## src/rtl/vend_pkg.sv

```systemverilog
// Shared types and constants for the vending dispense path (sequencer and credit unit).
package vend_pkg;

    typedef enum logic [2:0] {
        ST_IDLE,
        ST_DEBIT,
        ST_MOTOR,
        ST_DROP,
        ST_DONE,
        ST_FAIL
    } vend_state_t;

    typedef enum logic [1:0] {
        FAIL_NONE     = 2'b00,
        FAIL_EMPTY    = 2'b01,
        FAIL_NOCREDIT = 2'b10,
        FAIL_JAM      = 2'b11
    } fail_code_t;

    // Price of one can, shared with the credit unit.
    localparam logic [7:0] COST = 8'd25;

endpackage

```

## src/rtl/vend_rr_arbiter.sv

```systemverilog
// Combinational round-robin pick: first pending slot at or after ptr, wrapping.
module vend_rr_arbiter #(
    parameter int SLOTS = 4,
    parameter int IDX_W = (SLOTS > 1) ? $clog2(SLOTS) : 1
) (
    input  logic [SLOTS-1:0] pend,
    input  logic [IDX_W-1:0] ptr,
    output logic [IDX_W-1:0] grant,
    output logic             valid
);

    always_comb begin
        int idx;
        grant = '0;
        valid = 1'b0;
        for (int off = 0; off < SLOTS; off++) begin
            idx = int'(ptr) + off;
            if (idx >= SLOTS) idx = idx - SLOTS;
            if (!valid && pend[idx]) begin
                valid = 1'b1;
                grant = IDX_W'(idx);
            end
        end
    end

endmodule

```

## src/rtl/vend_dispense_ctrl.sv

```systemverilog
// Dispense sequencer: RR slot grant, credit debit handshake, motor pulse, drop check.
// Build option: define DROP_SENSE_EN to enable the drop sensor, timeout/JAM, refund and faults.
module vend_dispense_ctrl
    import vend_pkg::*;
#(
    parameter int SLOTS        = 4,
    parameter int STOCK_W      = 4,
    parameter int MOTOR_CYCLES = 8,
    parameter int DROP_TIMEOUT = 32,
    parameter int IDX_W        = (SLOTS > 1) ? $clog2(SLOTS) : 1
) (
    input  logic             clk,
    input  logic             reset,
    input  logic [SLOTS-1:0] sel_req,
    input  logic [SLOTS-1:0] restock,
    output logic             debit_req,
    output logic [IDX_W-1:0] debit_slot,
    input  logic             debit_ack,
    input  logic             debit_nack,
    output logic             refund,
    output logic [SLOTS-1:0] motor_en,
    input  logic             drop_sense,
    output logic             vend_done,
    output logic             vend_fail,
    output logic [1:0]       fail_code,
    output logic [IDX_W-1:0] active_slot,
    output logic [SLOTS-1:0] slot_avail,
    output logic             busy
);

    localparam int CNT_MAX = (MOTOR_CYCLES > DROP_TIMEOUT) ? MOTOR_CYCLES : DROP_TIMEOUT;
    localparam int CNT_W   = $clog2(CNT_MAX + 1);
    localparam logic [STOCK_W-1:0] FULL = '1;

    vend_state_t        state_q, state_d;
    fail_code_t         code_q, code_d;
    logic [IDX_W-1:0]   grant_q, grant_d;
    logic [IDX_W-1:0]   ptr_q, ptr_d;
    logic [CNT_W-1:0]   cnt_q, cnt_d;
    logic               drop_seen_q, drop_seen_d;
    logic [SLOTS-1:0]   pend_q, pend_d;
    logic [SLOTS-1:0]   fault_q, fault_d;
    logic [STOCK_W-1:0] stock_q [SLOTS];
    logic [STOCK_W-1:0] stock_d [SLOTS];

    logic [IDX_W-1:0]   arb_grant;
    logic               arb_valid;
    logic               hold_grant;

    vend_rr_arbiter #(.SLOTS(SLOTS), .IDX_W(IDX_W)) u_arb (
        .pend  (pend_q),
        .ptr   (ptr_q),
        .grant (arb_grant),
        .valid (arb_valid)
    );

`ifndef DROP_SENSE_EN
    logic unused_drop_sense;
    assign unused_drop_sense = drop_sense;
`endif

    always_comb begin
        for (int i = 0; i < SLOTS; i++) begin
            slot_avail[i] = (stock_q[i] != '0) && !fault_q[i];
        end
    end

    assign hold_grant = (state_q == ST_MOTOR) || (state_q == ST_DROP) || (state_q == ST_DONE);

    // NOTE: every variable gets a default first so no path leaves one unassigned (no latch).
    always_comb begin
        state_d     = state_q;
        code_d      = code_q;
        grant_d     = grant_q;
        ptr_d       = ptr_q;
        cnt_d       = cnt_q;
        drop_seen_d = drop_seen_q;
        pend_d      = pend_q | sel_req;
        fault_d     = fault_q;
        stock_d     = stock_q;

        case (state_q)
            ST_IDLE: begin
                if (arb_valid) begin
                    grant_d           = arb_grant;
                    ptr_d             = (arb_grant == IDX_W'(SLOTS - 1)) ? '0 : arb_grant + 1'b1;
                    pend_d[arb_grant] = 1'b0;
                    if (!slot_avail[arb_grant]) begin
                        state_d = ST_FAIL;
                        code_d  = FAIL_EMPTY;
                    end else begin
                        state_d = ST_DEBIT;
                    end
                end
            end
            ST_DEBIT: begin
                if (debit_nack) begin
                    state_d = ST_FAIL;
                    code_d  = FAIL_NOCREDIT;
                end else if (debit_ack) begin
                    state_d     = ST_MOTOR;
                    cnt_d       = '0;
                    drop_seen_d = 1'b0;
                end
            end
            ST_MOTOR: begin
`ifdef DROP_SENSE_EN
                if (drop_sense) drop_seen_d = 1'b1;
`endif
                if (cnt_q == CNT_W'(MOTOR_CYCLES - 1)) begin
                    cnt_d = '0;
`ifdef DROP_SENSE_EN
                    state_d = ST_DROP;
`else
                    state_d = ST_DONE;
`endif
                end else begin
                    cnt_d = cnt_q + 1'b1;
                end
            end
`ifdef DROP_SENSE_EN
            ST_DROP: begin
                // A drop on the last timeout cycle still wins over the jam.
                if (drop_sense || drop_seen_q) begin
                    state_d = ST_DONE;
                end else if (cnt_q == CNT_W'(DROP_TIMEOUT - 1)) begin
                    state_d = ST_FAIL;
                    code_d  = FAIL_JAM;
                end else begin
                    cnt_d = cnt_q + 1'b1;
                end
            end
`endif
            ST_DONE: begin
                if (stock_q[grant_q] != '0) stock_d[grant_q] = stock_q[grant_q] - 1'b1;
                state_d = ST_IDLE;
            end
            ST_FAIL: begin
`ifdef DROP_SENSE_EN
                if (code_q == FAIL_JAM) fault_d[grant_q] = 1'b1;
`endif
                state_d = ST_IDLE;
            end
            default: state_d = ST_IDLE;
        endcase

        // Refill is blocked only for the slot whose can is physically in flight.
        for (int i = 0; i < SLOTS; i++) begin
            if (restock[i] && !(hold_grant && (grant_q == IDX_W'(i)))) begin
                stock_d[i] = FULL;
                fault_d[i] = 1'b0;
            end
        end
    end

    // NOTE: state registers use non-blocking assignments so all flops update together.
    always_ff @(posedge clk) begin
        if (reset) begin
            state_q     <= ST_IDLE;
            code_q      <= FAIL_NONE;
            grant_q     <= '0;
            ptr_q       <= '0;
            cnt_q       <= '0;
            drop_seen_q <= 1'b0;
            pend_q      <= '0;
            fault_q     <= '0;
            // NOTE: the stock array is reset because machine state must come up known (full).
            for (int i = 0; i < SLOTS; i++) stock_q[i] <= FULL;
        end else begin
            state_q     <= state_d;
            code_q      <= code_d;
            grant_q     <= grant_d;
            ptr_q       <= ptr_d;
            cnt_q       <= cnt_d;
            drop_seen_q <= drop_seen_d;
            pend_q      <= pend_d;
            fault_q     <= fault_d;
            stock_q     <= stock_d;
        end
    end

    assign busy        = (state_q != ST_IDLE);
    assign debit_req   = (state_q == ST_DEBIT);
    assign debit_slot  = grant_q;
    assign active_slot = grant_q;
    assign motor_en    = (state_q == ST_MOTOR) ? (SLOTS'(1) << grant_q) : '0;
    assign vend_done   = (state_q == ST_DONE);
    assign vend_fail   = (state_q == ST_FAIL);
    assign fail_code   = (state_q == ST_FAIL) ? code_q : FAIL_NONE;
`ifdef DROP_SENSE_EN
    assign refund      = (state_q == ST_FAIL) && (code_q == FAIL_JAM);
`else
    assign refund      = 1'b0;
`endif

endmodule
```

## config.mk

```make
export PLATFORM = ihp-sg13g2
export DESIGN_NAME = vend_dispense_ctrl
export DESIGN_NICKNAME = d
export VERILOG_FILES = /design/src/rtl/vend_pkg.sv /design/src/rtl/vend_rr_arbiter.sv /design/src/rtl/vend_dispense_ctrl.sv
export SDC_FILE = /design/constraint.sdc
export NUM_CORES = 1
export LEC_CHECK = 0
export BUFFER_PORTS_ARGS = -buffer_cell sg13g2_buf_2
export CAP_MARGIN = 20
export CORE_MARGIN = 20
export CORE_UTILIZATION = 30
export DETAILED_ROUTE_END_ITERATION = 16
export GPL_ROUTABILITY_DRIVEN = 1
export GPL_TIMING_DRIVEN = 0
export SLEW_MARGIN = 20
export SYNTH_ARGS = -nofsm -noshare
export SYNTH_HDL_FRONTEND = slang
export SYNTH_SLANG_ARGS = --single-unit
```

## constraint.sdc

```tcl
create_clock -name clk -period 1.4 [get_ports clk]
set_input_delay 0.28 -clock clk [delete_from_list [all_inputs] [get_ports clk]]
set_output_delay 0.28 -clock clk [all_outputs]
set_load 0.02 [all_outputs]
```

## Yosys cells after proc, flatten, opt, wreduce, memory -nomap -nowiden

Cells that the tools add are included.

| operators by class | value |
|---|---|
| add/subtract/negate cells | 10 |
| order comparisons | 12 |
| equality and inequality tests | 17 |
| shift-type cells | 1 |
| reductions and logical operators | 41 |
| multiplexer cells | 53 |
| bitwise logic cells | 4 |

Operator list:

| cell | count |
|---|---|
| 32-bit by 4-bit less-than comparator with 1-bit output, second input constant | 4 |
| 32-bit two-way mux | 4 |
| 32-bit by 4-bit >= comparator with 1-bit output, second input constant | 3 |
| 32-bit by 4-bit subtractor with 32-bit output, second input constant | 3 |
| 4-bit two-way mux | 6 |
| 4-bit nonzero test | 5 |
| 2-bit two-way mux | 9 |
| 6-bit two-way mux | 3 |
| 16-bit bitwise mux | 1 |
| 3-bit two-way mux | 5 |
| 1-bit two-way mux | 14 |
| 1-bit logical AND | 13 |
| 6-bit case mux with 2 select lines | 1 |
| 1-bit binary-select mux with 2-bit select | 5 |
| 3-bit case mux with 3 select lines | 1 |
| 4-bit binary-select mux with 2-bit select | 1 |
| 4-bit demux with 2-bit select | 1 |
| 2-bit inequality test, second input constant | 4 |
| 2-bit OR reduction | 4 |
| 1-bit zero test | 7 |
| 2-bit by 2-bit adder with 3-bit output, second input constant | 2 |
| 6-bit by 1-bit adder with 6-bit output, second input constant | 1 |
| 2-bit == test, second input constant | 3 |
| 3-bit by 2-bit == test with 1-bit output, second input constant | 2 |
| other kinds (30) | 36 |

| storage, ports and cells | value |
|---|---|
| logic and storage cells | 148 |
| input bits | 13 |
| output and inout port bits | 19 |
| flip-flop bits (word level) | 35 |

## Logic depth before layout (Yosys ltp)

Gate-level depths: netlist of run 1.

| depth | value |
|---|---|
| depth after elaboration | 23 |
| gate-level depth with buffers | 8 |
| mapped depth without buffers | 6 |

## Cells and area by module

A second synthesis of run 1 with hierarchy kept.

| unflattened totals | value |
|---|---|
| cells, all modules | 236 |
| area, all modules | 3706.4 µm² |

Modules (own cells, without submodules):

| module | times used | sequential area each (µm²) | cells each | area each (µm²) |
|---|---|---|---|---|
| vend_dispense_ctrl | 1 | 1714.6 | 222 | 3570.3 |
| vend_rr_arbiter | 1 | 0.0 | 14 | 136.1 |

## Worst setup path after synthesis of run 1

OpenSTA, ideal clock, no wires.

| timing path | value |
|---|---|
| path kind | reg-to-reg |
| start | reg grant_q[1] (netlist: active_slot[1]) |
| end | reg stock_q[4] (netlist name) |
| path slack | 0.057 ns |
| period minus slack after synthesis | 1.343 ns |
| library setup time | 0.126 ns |
| arrival | 1.218 ns |
| buffers on the path | 2 |
| required time | 1.274 ns |
| cell stages (with the launch flop) | 9 |
| path through | dfrbpq_1 -> buf_16 -> mux4_1 -> nor4_2 -> nor2_2 -> buf_8 -> nand2_2 -> xor2_1 -> nand2_1 |

| on the way | value |
|---|---|
| longest elaborated chain between the ends | 6 |
| elaborated cells between the ends (all ways) | 18 |
| classes of those cells | add/sub (1); order compare (2); eq/ne (1); mux (6); bitwise (1); reduce/logical (7) |

Ends and longest elaborated chain:

| item | RTL line | source |
|---|---|---|
| from (decl) | vend_dispense_ctrl.sv:37 | `logic [IDX_W-1:0] grant_q, grant_d;` |
| from (signal assigned) | vend_dispense_ctrl.sv:172 | `grant_q <= grant_d;` |
| 2-bit NOT with 3-bit output (implied by the code) | vend_dispense_ctrl.sv:135 | `if (stock_q[grant_q] != '0) stock_d[grant_q] = stock_q[grant_q] - 1'b1;` |
| 4-bit binary-select mux with 2-bit select, or another cell as far along | vend_dispense_ctrl.sv:135 |  |
| 4-bit two-way mux (implied by the code) / 1-bit logical AND (equally long branches) | vend_dispense_ctrl.sv:135 |  |
| 4-bit two-way mux (implied by the code) | vend_dispense_ctrl.sv:135 |  |
| 4-bit by 1-bit subtractor with 4-bit output, or another cell as far along | vend_dispense_ctrl.sv:135 |  |
| 16-bit bitwise mux / 2-bit AND reduction (equally long branches) | -- |  |
| to (signal assigned) | vend_dispense_ctrl.sv:178 | `stock_q <= stock_d;` |
| to (decl) | vend_dispense_ctrl.sv:43 | `logic [STOCK_W-1:0] stock_q [SLOTS];` |

Parallel ways exist; a longest one is shown, timed or not. The select of a mux whose other input is x is not followed.
A chain may end at the register's enable or synchronous reset.

## Final worst setup path of run 1

| timing path | value |
|---|---|
| start | reg grant_q[1] (netlist: active_slot[1]) |
| end | reg stock_q[14] (netlist name) |

The elaborated chain is that of the path after synthesis.

==> results of run 1 <==
[path summary, 6_finish.rpt]
| check | startpoint | cells past startpoint | endpoint |
|---|---|---|---|
| worst max register to register | active_slot[1]$_SDFFE_PP0P_ | 8 | stock_q[14]$_SDFFE_PP1P_ |
| worst min-delay path | sel_req[3] | 3 | pend_q[3]$_SDFF_PP0_ |
| worst max-delay path | active_slot[1]$_SDFFE_PP0P_ | 8 | stock_q[14]$_SDFFE_PP1P_ |
| worst min register to register | code_q[0]$_SDFFE_PP0P_ | 2 | code_q[0]$_SDFFE_PP0P_ |
[layout by cell type, fill, tap and decap left out, types with 9 or more instances in the layout]
cell       n
dfrbpq_1  33
a21oi_1   29
nand3_1   14
buf_1     12
inv_1     20
nand2b_1  10
buf_2     32
nor2b_1    9
buf_4     12
tiehi     35
nand2_1   23
nor2_1    24
o21ai_1   21
[final cells by class]
class	count	area share, %
inverters	15	1.77
tie cells	36	5.68
clock inverters	5	0.591
clock buffers	9	2.84
repair buffers	43	9.14
plain buffers	8	2.52
flip-flops and latches	35	37.3
multi-input cells	184	40.1
[cells by family after synthesis]
family | synth area share (%)
flip-flops | 45.8
AND/OR/NAND/NOR | 26.2
buffers and inverters | 5.28
multiplexers | 5.04
XOR/XNOR | 2.33
other | 0.388
AO/OA/AOI/OAI | 15.0
[layer usage]
metal   share of wire, %  GRT usage (%)  up-vias
Metal5              0.11              0        -
Metal4               3.1              0        3
Metal3                42           7.08       50
Metal2                54           12.3      877
Metal1                 -              -     1019
[worst max-delay path, delay by kind of cell, from the launching register on]
kind	cells	cell delay [ns]
compound gates	2	0.22
mux	1	0.25
flops	1	0.22
buf+inv	3	0.36
simple gates	2	0.23
[power breakdown]
group | total [W] | internal (W) | switching (W)
logic | 0.00131 | 0.000590 | 0.000722
clock network | 0.000494 | 0.000246 | 0.000247
registers | 0.00160 | 0.00149 | 0.000105
[state kept, by name (all words and copies together), names as in the netlist]
| signal | cells |
|---|---|
| state_q | 3 |
| active_slot | 2 |
| cnt_q | 6 |
| ptr_q | 2 |
| pend_q | 4 |
| code_q | 2 |
| stock_q | 16 |
[metrics by stage]
step	util (%)	power, W	worst slack, ns
final	39.1	0.00340	0.00928
after detailed placement	36.4	0.00281	-0.414
after CTS	38.3	0.00335	0.0234
after floorplan	-	0.00247	0.0567
after global placement	36.1	0.00277	0.0184
after global routing	39.1	0.00359	-0.0312
[what timing repair did]
action / CTS / global route
gates resized for setup: 9 / 10
endpoints found under the setup margin: 20 / 16
pin swaps: 2 / 3
setup buffers: 6 / 3
cloned: 0 / 0
==> flow_metrics.tcl, run 1 <==
set metrics [dict create \
    outcome "finished clean" \
    nets 345 \
    diodes 0 \
    post_dp_cell_area_sq_um 4290 \
    drv_cap 0 \
    synth_common_cells "dfrbpq_1 (35), a21oi_1 (30), nor2_1 (26)" \
    synth_flop_cell "dfrbpq_1" \
    cts-root-buf "buf_4" \
    place_inst 312 \
    dieWidth_um 152 \
    port_buffers 29 \
    insertion_delay_ns 0.23 \
    cpPeakStageDelay_ns 0.25 \
    fin_skew_ns 0.00434 \
    fin_setup_tns_ns 0 \
    ctsHoldBuffers 0 \
    rsz0062_at_grt "true" \
    dr_total_vias 1949 \
    drt_iter0_drc 123 \
    cts_buffer_depth 2 \
    avgRoutedWirePerCell_um 23.4 \
    drc 0 \
    die_area_sq_um 23000 \
    stdcell_count 335 \
    fin_hold_ws_ns 0.247 \
    fin_area_sq_um 4600 \
    power_density_nw_per_um2 739 \
    fp-row-count 28 \
    wl_metal2_um 4270 \
    ys_ff_latch 35 \
    hpwl_um 6040 \
    tightest_slew_ns 0.292 \
    gr-total-overflow 0 \
    power.leakage_nw 462 \
    fanout_violations 0 \
    cp_max_fo 4 \
    multi_input_area_sq_um 1850 \
    register_area_sq_um 1720 \
    hold_viol 0 \
    slew_headroom_pct 88.3 \
    core_sq_um 11800 \
    drv_slew 0 \
    wl_metal4_um 245 \
    drive_gt1_share_pct 17.9 \
    crit_required_ns 1.51 \
    arrival_ns 1.50 \
    ys_warn_count 1 \
    cts_made_buffers 9 \
    finalCritPeriodShare_pct 99.3 \
    r2r_slack_ns 0.009 \
    die_height_um 152 \
    fmax_mhz 719 \
    grt_max_degree 9 \
    syn2layout_area_growth_pct 22.9 \
    critPathKind "flop to flop" \
    grt_pass1_vias 1929 \
    synth_top_cell_by_area "dfrbpq_1" \
    cts_tree "built" \
    viasPerCell 5.82 \
    yosysTopAreaCellShare_pct 45.8 \
    syn-instance-count 244 \
    antenna_found_initial 0 \
    crit_chain "buf_4 -> mux4_1 -> buf_1 -> o21ai_1 -> nand3b_1 -> buf_4 -> nor3_1 -> o21ai_1" \
    start_util_pct 31.8 \
    yosysMostFrequentCell "dfrbpq_1" \
    synth_area_per_cell_sq_um 15.3 \
    synth_cell_types 32 \
    ir_drop_uv 5980 \
    cp_slowest_cell "mux4_1" \
    cp-end-kind "flop" \
    hold_class "input port to flop" \
    cp-start-kind "flop" \
    fillers 790 \
    synth_area_sq_um 3740 \
    drtAntennaViolNets 0 \
    grtUsageTotal_pct 4.69 \
    gpl.final_weighted_congestion 0.516 \
    drt_pass1_iterations 4 \
    wl_um 7850 \
    yosysSeqAreaShare_pct 45.8 \
    clock-sinks 35 \
    setup_viol 0 \
    fin_crit_ns 1.39 \
    dr_wl_metal3_um 3320 \
    n_tap_cell 0 \
    h-tree-depth 3 \
    synth_area_leaders "dfrbpq_1 (46%), a21oi_1 (7.3%), o21ai_1 (5.1%)" \
    io_pins 32 \
    grt_pass1_wl_um 12200 \
    clk_pin_slew_ns 0.04 \
]
No activity file was read; power rests on OpenSTA's default activity.
==> run 2, diff against run 1 <==
--- a/config.mk
+++ b/config.mk
@@ -12,6 +12,7 @@
 export DETAILED_ROUTE_END_ITERATION = 16
 export GPL_ROUTABILITY_DRIVEN = 1
 export GPL_TIMING_DRIVEN = 0
+export PLACE_DENSITY = 0.56
 export SLEW_MARGIN = 20
 export SYNTH_ARGS = -nofsm -noshare
 export SYNTH_HDL_FRONTEND = slang
==> run 2 against run 1 <==
Against the previous run:
- clock power barely moved
- flip-flop and latch count did not move
- worst setup slack improved by 0.028 ns
- final cell count fell by 0.30%
- hold slack improved by 0.0014 ns
- global-route usage rose by 0.094 points
- via count fell by 5.3%
- maximum frequency rose by 2.1%
- highest routed layer unchanged
==> flow_metrics.tcl, run 2 (synthesis gave the netlist of run 1 again) <==
set metrics [dict create \
    outcome "finished clean" \
    grt_pass1_vias 1954 \
    grt_pass1_wl_um 12100 \
    top_regs "stock_q (16), cnt_q (6), pend_q (4)" \
    fmax_mhz 734 \
    hpwl_um 6080 \
    min_from "sel_req[3]" \
    n_tap_cell 0 \
    arrival_ns 1.47 \
    largest-register "stock_q" \
    syn2layout_area_growth_pct 24.0 \
    stdcell_count 334 \
    power_density_nw_per_um2 744 \
    grtUsageTotal_pct 4.79 \
    netSwitchingPower_w 0.00108 \
    slew_headroom_pct 87.1 \
    nets 344 \
    grt_max_degree 9 \
    gpl.final_weighted_congestion 0.509 \
    ctsHoldBuffers 0 \
    dr_total_vias 1846 \
    cts_made_buffers 9 \
    die_height_um 152 \
    drc 0 \
    hold_class "input port to flop" \
    place_inst 312 \
    clk_pin_slew_ns 0.04 \
    antenna_found_initial 0 \
    rsz0062_at_grt "true" \
    critPathKind "flop to flop" \
    drtAntennaViolNets 0 \
    cts-root-buf "buf_4" \
    startpoint "active_slot[1]$_SDFFE_PP0P_" \
    fanout_violations 0 \
    fin_skew_ns 0.00321 \
    viasPerCell 5.53 \
    start_util_pct 31.8 \
    clock-sinks 35 \
    fin_setup_tns_ns 0 \
    hold_viol 0 \
    crit_required_ns 1.51 \
    layout_setup_ws_ns 0.0375 \
    drv_cap 0 \
    drt_iter0_drc 78 \
    fin_crit_ns 1.36 \
    power.leakage_nw 465 \
    seqPwrFrac_pct 46.5 \
    place_ws_ns -0.435 \
    die_area_sq_um 23000 \
    cts_tree "built" \
    cell_internal_pwr_w 0.00237 \
    wl_um 7900 \
    drv_slew 0 \
    setup_viol 0 \
    cp-start-kind "flop" \
    drive_gt1_share_pct 19.5 \
    tightest_slew_ns 0.323 \
    finalCritPeriodShare_pct 97.3 \
    diodes 0 \
    cp-end-kind "flop" \
    cts_buffer_depth 2 \
    h-tree-depth 3 \
    largest_reg_flops 16 \
    insertion_delay_ns 0.23 \
    fp-row-count 28 \
    dieWidth_um 152 \
    core_sq_um 11800 \
    pwr-share-clk_pct 14.2 \
    port_buffers 29 \
    final_cell_mix "tiehi (35), buf_2 (34), dfrbpq_1 (33)" \
    io_pins 32 \
    gr-total-overflow 0 \
    drt_pass1_iterations 4 \
    r2r_start "active_slot[1]$_SDFFE_PP0P_" \
    avgRoutedWirePerCell_um 23.7 \
    combinationalPowerShare_pct 39.3 \
    layout_commonest_cell "tiehi" \
    switching_share_pct 31.4 \
    cp_max_fo 8 \
    ir_drop_uv 5210 \
]
==> run 2: area by class of cell <==
class                   instances  area [sq um]
plain buffers                   8           116
clock buffers                   9           131
clock inverters                 5          27.2
fillers                       759          7140
inverters                      15          81.6
multi-input cells             184          1870
flip-flops and latches         35          1720
tie cells                      36           261
repair buffers                 42           441
==> run 2: power by group through the flow <==
stage / clock network, W / logic, W / registers [W]
2_1_floorplan: 0 / 0.000872 / 0.00160
3_3_place_gp: 0 / 0.00116 / 0.00163
3_5_place_dp: 0 / 0.00119 / 0.00163
4_1_cts: 0.000507 / 0.00124 / 0.00161
5_1_grt: 0.000550 / 0.00150 / 0.00162
6_report: 0.000491 / 0.00136 / 0.00161
==> run 2: path summary, 6_finish.rpt <==
kind / endpoint / slack, ns / cells past startpoint
worst max-delay path: stock_q[4]$_SDFFE_PP1P_ / 0.04 / 10
worst min-delay path: pend_q[3]$_SDFF_PP0_ / 0.25 / 3
worst max register to register: stock_q[4]$_SDFFE_PP1P_ / 0.04 / 10
worst min register to register: code_q[0]$_SDFFE_PP0P_ / 0.31 / 2
==> run 2: repair_timing <==
action | CTS | global route
setup buffers | 6 | 3
hold endpoints to repair | 0 | 0
setup endpoints to repair | 21 | 23
pin swaps | 2 | 6
resized for setup | 8 | 17
==> run 2: worst max-delay path, cell delays in order (launching register included) <==
cell      delay, ns
dfrbpq_2       0.23
buf_16         0.10
buf_16         0.07
mux4_1         0.23
nor4_2         0.15
nor2_2         0.09
buf_8          0.09
buf_8          0.08
nand2_2        0.05
xor2_1         0.10
nand2_1        0.05
==> run 2: metrics by stage <==
stage	util (%)	hold WS, ns	power (W)	cell area [sq um]
CTS	38.3	0.235	0.00336	4520
global route	39.4	0.235	0.00367	4640
global placement	36.1	0.306	0.00278	4250
detailed placement	36.4	0.308	0.00282	4290
finish	39.4	0.248	0.00345	4640
floorplan	-	0.277	0.00247	3990
==> run 2: layer usage <==
layer	routed length [um]	vias to the layer above	global-route usage, %	part of all wire (%)
Metal1	-	1017	-	-
Metal2	4110	792	11.5	52
Metal3	3620	32	8.02	46
Metal4	170	5	0	2.2
Metal5	5	-	0	0.063
==> run 3, diff against run 2 <==
--- a/config.mk
+++ b/config.mk
@@ -12,7 +12,7 @@
 export DETAILED_ROUTE_END_ITERATION = 16
 export GPL_ROUTABILITY_DRIVEN = 1
 export GPL_TIMING_DRIVEN = 0
-export PLACE_DENSITY = 0.56
+export PLACE_DENSITY = 0.43
 export SLEW_MARGIN = 20
 export SYNTH_ARGS = -nofsm -noshare
 export SYNTH_HDL_FRONTEND = slang
==> constraint.sdc (replaced) <==
create_clock -name clk -period 1.6 [get_ports clk]
set_input_delay 0.32 -clock clk [delete_from_list [all_inputs] [get_ports clk]]
set_output_delay 0.32 -clock clk [all_outputs]
set_load 0.02 [all_outputs]
==> run 3 against run 2 <==
Against the previous run:
- combinational power is 21% lower
- count of clock-buffer cells in the layout stayed put
- via count is 1.7% higher
- power is 16% lower
- cell area is 3.2% lower
- worst setup slack better by 0.031 ns
==> flow_metrics.tcl, run 3 (synthesis gave the netlist of run 1 again) <==
set metrics [dict create \
    outcome "finished clean" \
    wl_metal2_um 3910 \
    cp-start-kind "flop" \
    core_sq_um 11800 \
    finalCritPeriodShare_pct 95.7 \
    power.leakage_nw 466 \
    fin_setup_tns_ns 0 \
    clock-sinks 35 \
    drive_gt1_share_pct 15.7 \
    power_density_nw_per_um2 649 \
    nets 341 \
    hpwl_um 6360 \
    start_util_pct 31.8 \
    largest_reg_flops 16 \
    fmax_mhz 653 \
    fanout_violations 0 \
    grt_max_degree 9 \
    arrival_ns 1.64 \
    critPathKind "flop to flop" \
    top_regs "stock_q (16), cnt_q (6), pend_q (4)" \
    diodes 0 \
    fillers 805 \
    antenna_found_initial 0 \
    drc 0 \
    ctsHoldBuffers 0 \
    viasPerCell 5.67 \
    place_ws_ns -0.227 \
    layout_setup_ws_ns 0.0682 \
    cp-end-kind "flop" \
    fin_skew_ns 0.00523 \
    insertion_delay_ns 0.23 \
    gpl.final_weighted_congestion 0.531 \
    cts-root-buf "buf_4" \
    tightest_slew_ns 0.339 \
    multi_input_area_sq_um 1820 \
    hold_viol 0 \
    post-route-util_pct 38.1 \
    grt_pass1_wl_um 12800 \
    cts_buffer_depth 2 \
    dr_wl_metal3_um 4180 \
    io_pins 32 \
    cp_slowest_cell "mux4_1" \
    slew_headroom_pct 86.5 \
    clk_pin_slew_ns 0.04 \
    cp_top_family "buffers and inverters" \
    avgRoutedWirePerCell_um 24.5 \
    h-tree-depth 3 \
    crit_path_frequent_cell "buf_2" \
    drt_iter0_drc 68 \
    crit_required_ns 1.70 \
    port_buffers 29 \
    final_cell_mix "buf_2 (35), tiehi (35), dfrbpq_1 (33)" \
    grtUsageTotal_pct 5.01 \
    gr-total-overflow 0 \
    drtAntennaViolNets 0 \
    ir_drop_uv 5950 \
    register_area_sq_um 1720 \
    crit_chain "buf_16 -> buf_2 -> mux4_1 -> nor4_2 -> nor2_2 -> buf_8 -> buf_2 -> nand2_2 -> xor2_1 -> nand2_1" \
    drv_slew 0 \
    cp_max_fo 8 \
    grt_pass1_vias 2055 \
    dr_total_vias 1878 \
    hold_class "input port to flop" \
    n_tap_cell 0 \
    die_height_um 152 \
    wl_um 8120 \
    fp-row-count 28 \
    cts_tree "built" \
    dieWidth_um 152 \
    post_dp_cell_area_sq_um 4290 \
    finalPower_w 0.00292 \
    drt_pass1_iterations 4 \
    path_buf_inv 4 \
    cts_made_buffers 9 \
    fin_crit_ns 1.53 \
    cpPeakStageDelay_ns 0.28 \
    wl_metal4_um 24 \
    fin_area_sq_um 4500 \
    syn2layout_area_growth_pct 20.1 \
    setup_viol 0 \
    largest-register "stock_q" \
    die_area_sq_um 23000 \
    drv_cap 0 \
]
run 3: timing repair:
item	in CTS	in global routing
setup buffers	2	3
gates resized for setup	4	1
endpoints found under the setup margin	10	6
endpoints found under the hold margin	0	0
run 3: worst min-delay path, stage by stage:
cell	delay, ns
buf_2	0.06
o21ai_1	0.08
a21oi_1	0.03
run 3: routing by layer:
metal	track usage (%)	vias up	part of all wire, %
Metal1	-	1012	-
Metal2	10.6	854	48
Metal5	0	-	0
Metal4	0	0	0.30
Metal3	9.50	12	51
run 3: final timing paths:
| check | startpoint | to | slack (ns) | depth (start not counted) |
|---|---|---|---|---|
| setup reg to reg | active_slot[1]$_SDFFE_PP0P_ | stock_q[4]$_SDFFE_PP1P_ | 0.07 | 10 |
| setup / recovery | active_slot[1]$_SDFFE_PP0P_ | stock_q[4]$_SDFFE_PP1P_ | 0.07 | 10 |
| hold / removal | sel_req[3] | pend_q[3]$_SDFF_PP0_ | 0.29 | 3 |
| hold reg to reg | code_q[0]$_SDFFE_PP0P_ | code_q[0]$_SDFFE_PP0P_ | 0.31 | 2 |
run 3: power breakdown:
part	total (W)	switching [W]	internal [W]
combinational	0.00107	0.000612	0.000461
sequential	0.00140	0.0000977	0.00131
clock	0.000442	0.000226	0.000216
run 3: metrics by stage:
step	hold slack, ns	std cells
after floorplan	0.277	278
after CTS	0.277	328
after detailed placement	0.307	312
after global routing	0.268	331
after global placement	0.300	307
final	0.289	331
run 3: cell type report:
| type | instances | area share, % |
|---|---|---|
| Multi-Input combinational cell | 184 | 40.4 |
| Sequential cell | 35 | 38.2 |
| Timing Repair Buffer | 39 | 7.63 |
| Tie cell | 36 | 5.81 |
| Clock buffer | 9 | 2.91 |
| Buffer | 8 | 2.58 |
| Inverter | 15 | 1.82 |
| Clock inverter | 5 | 0.605 |
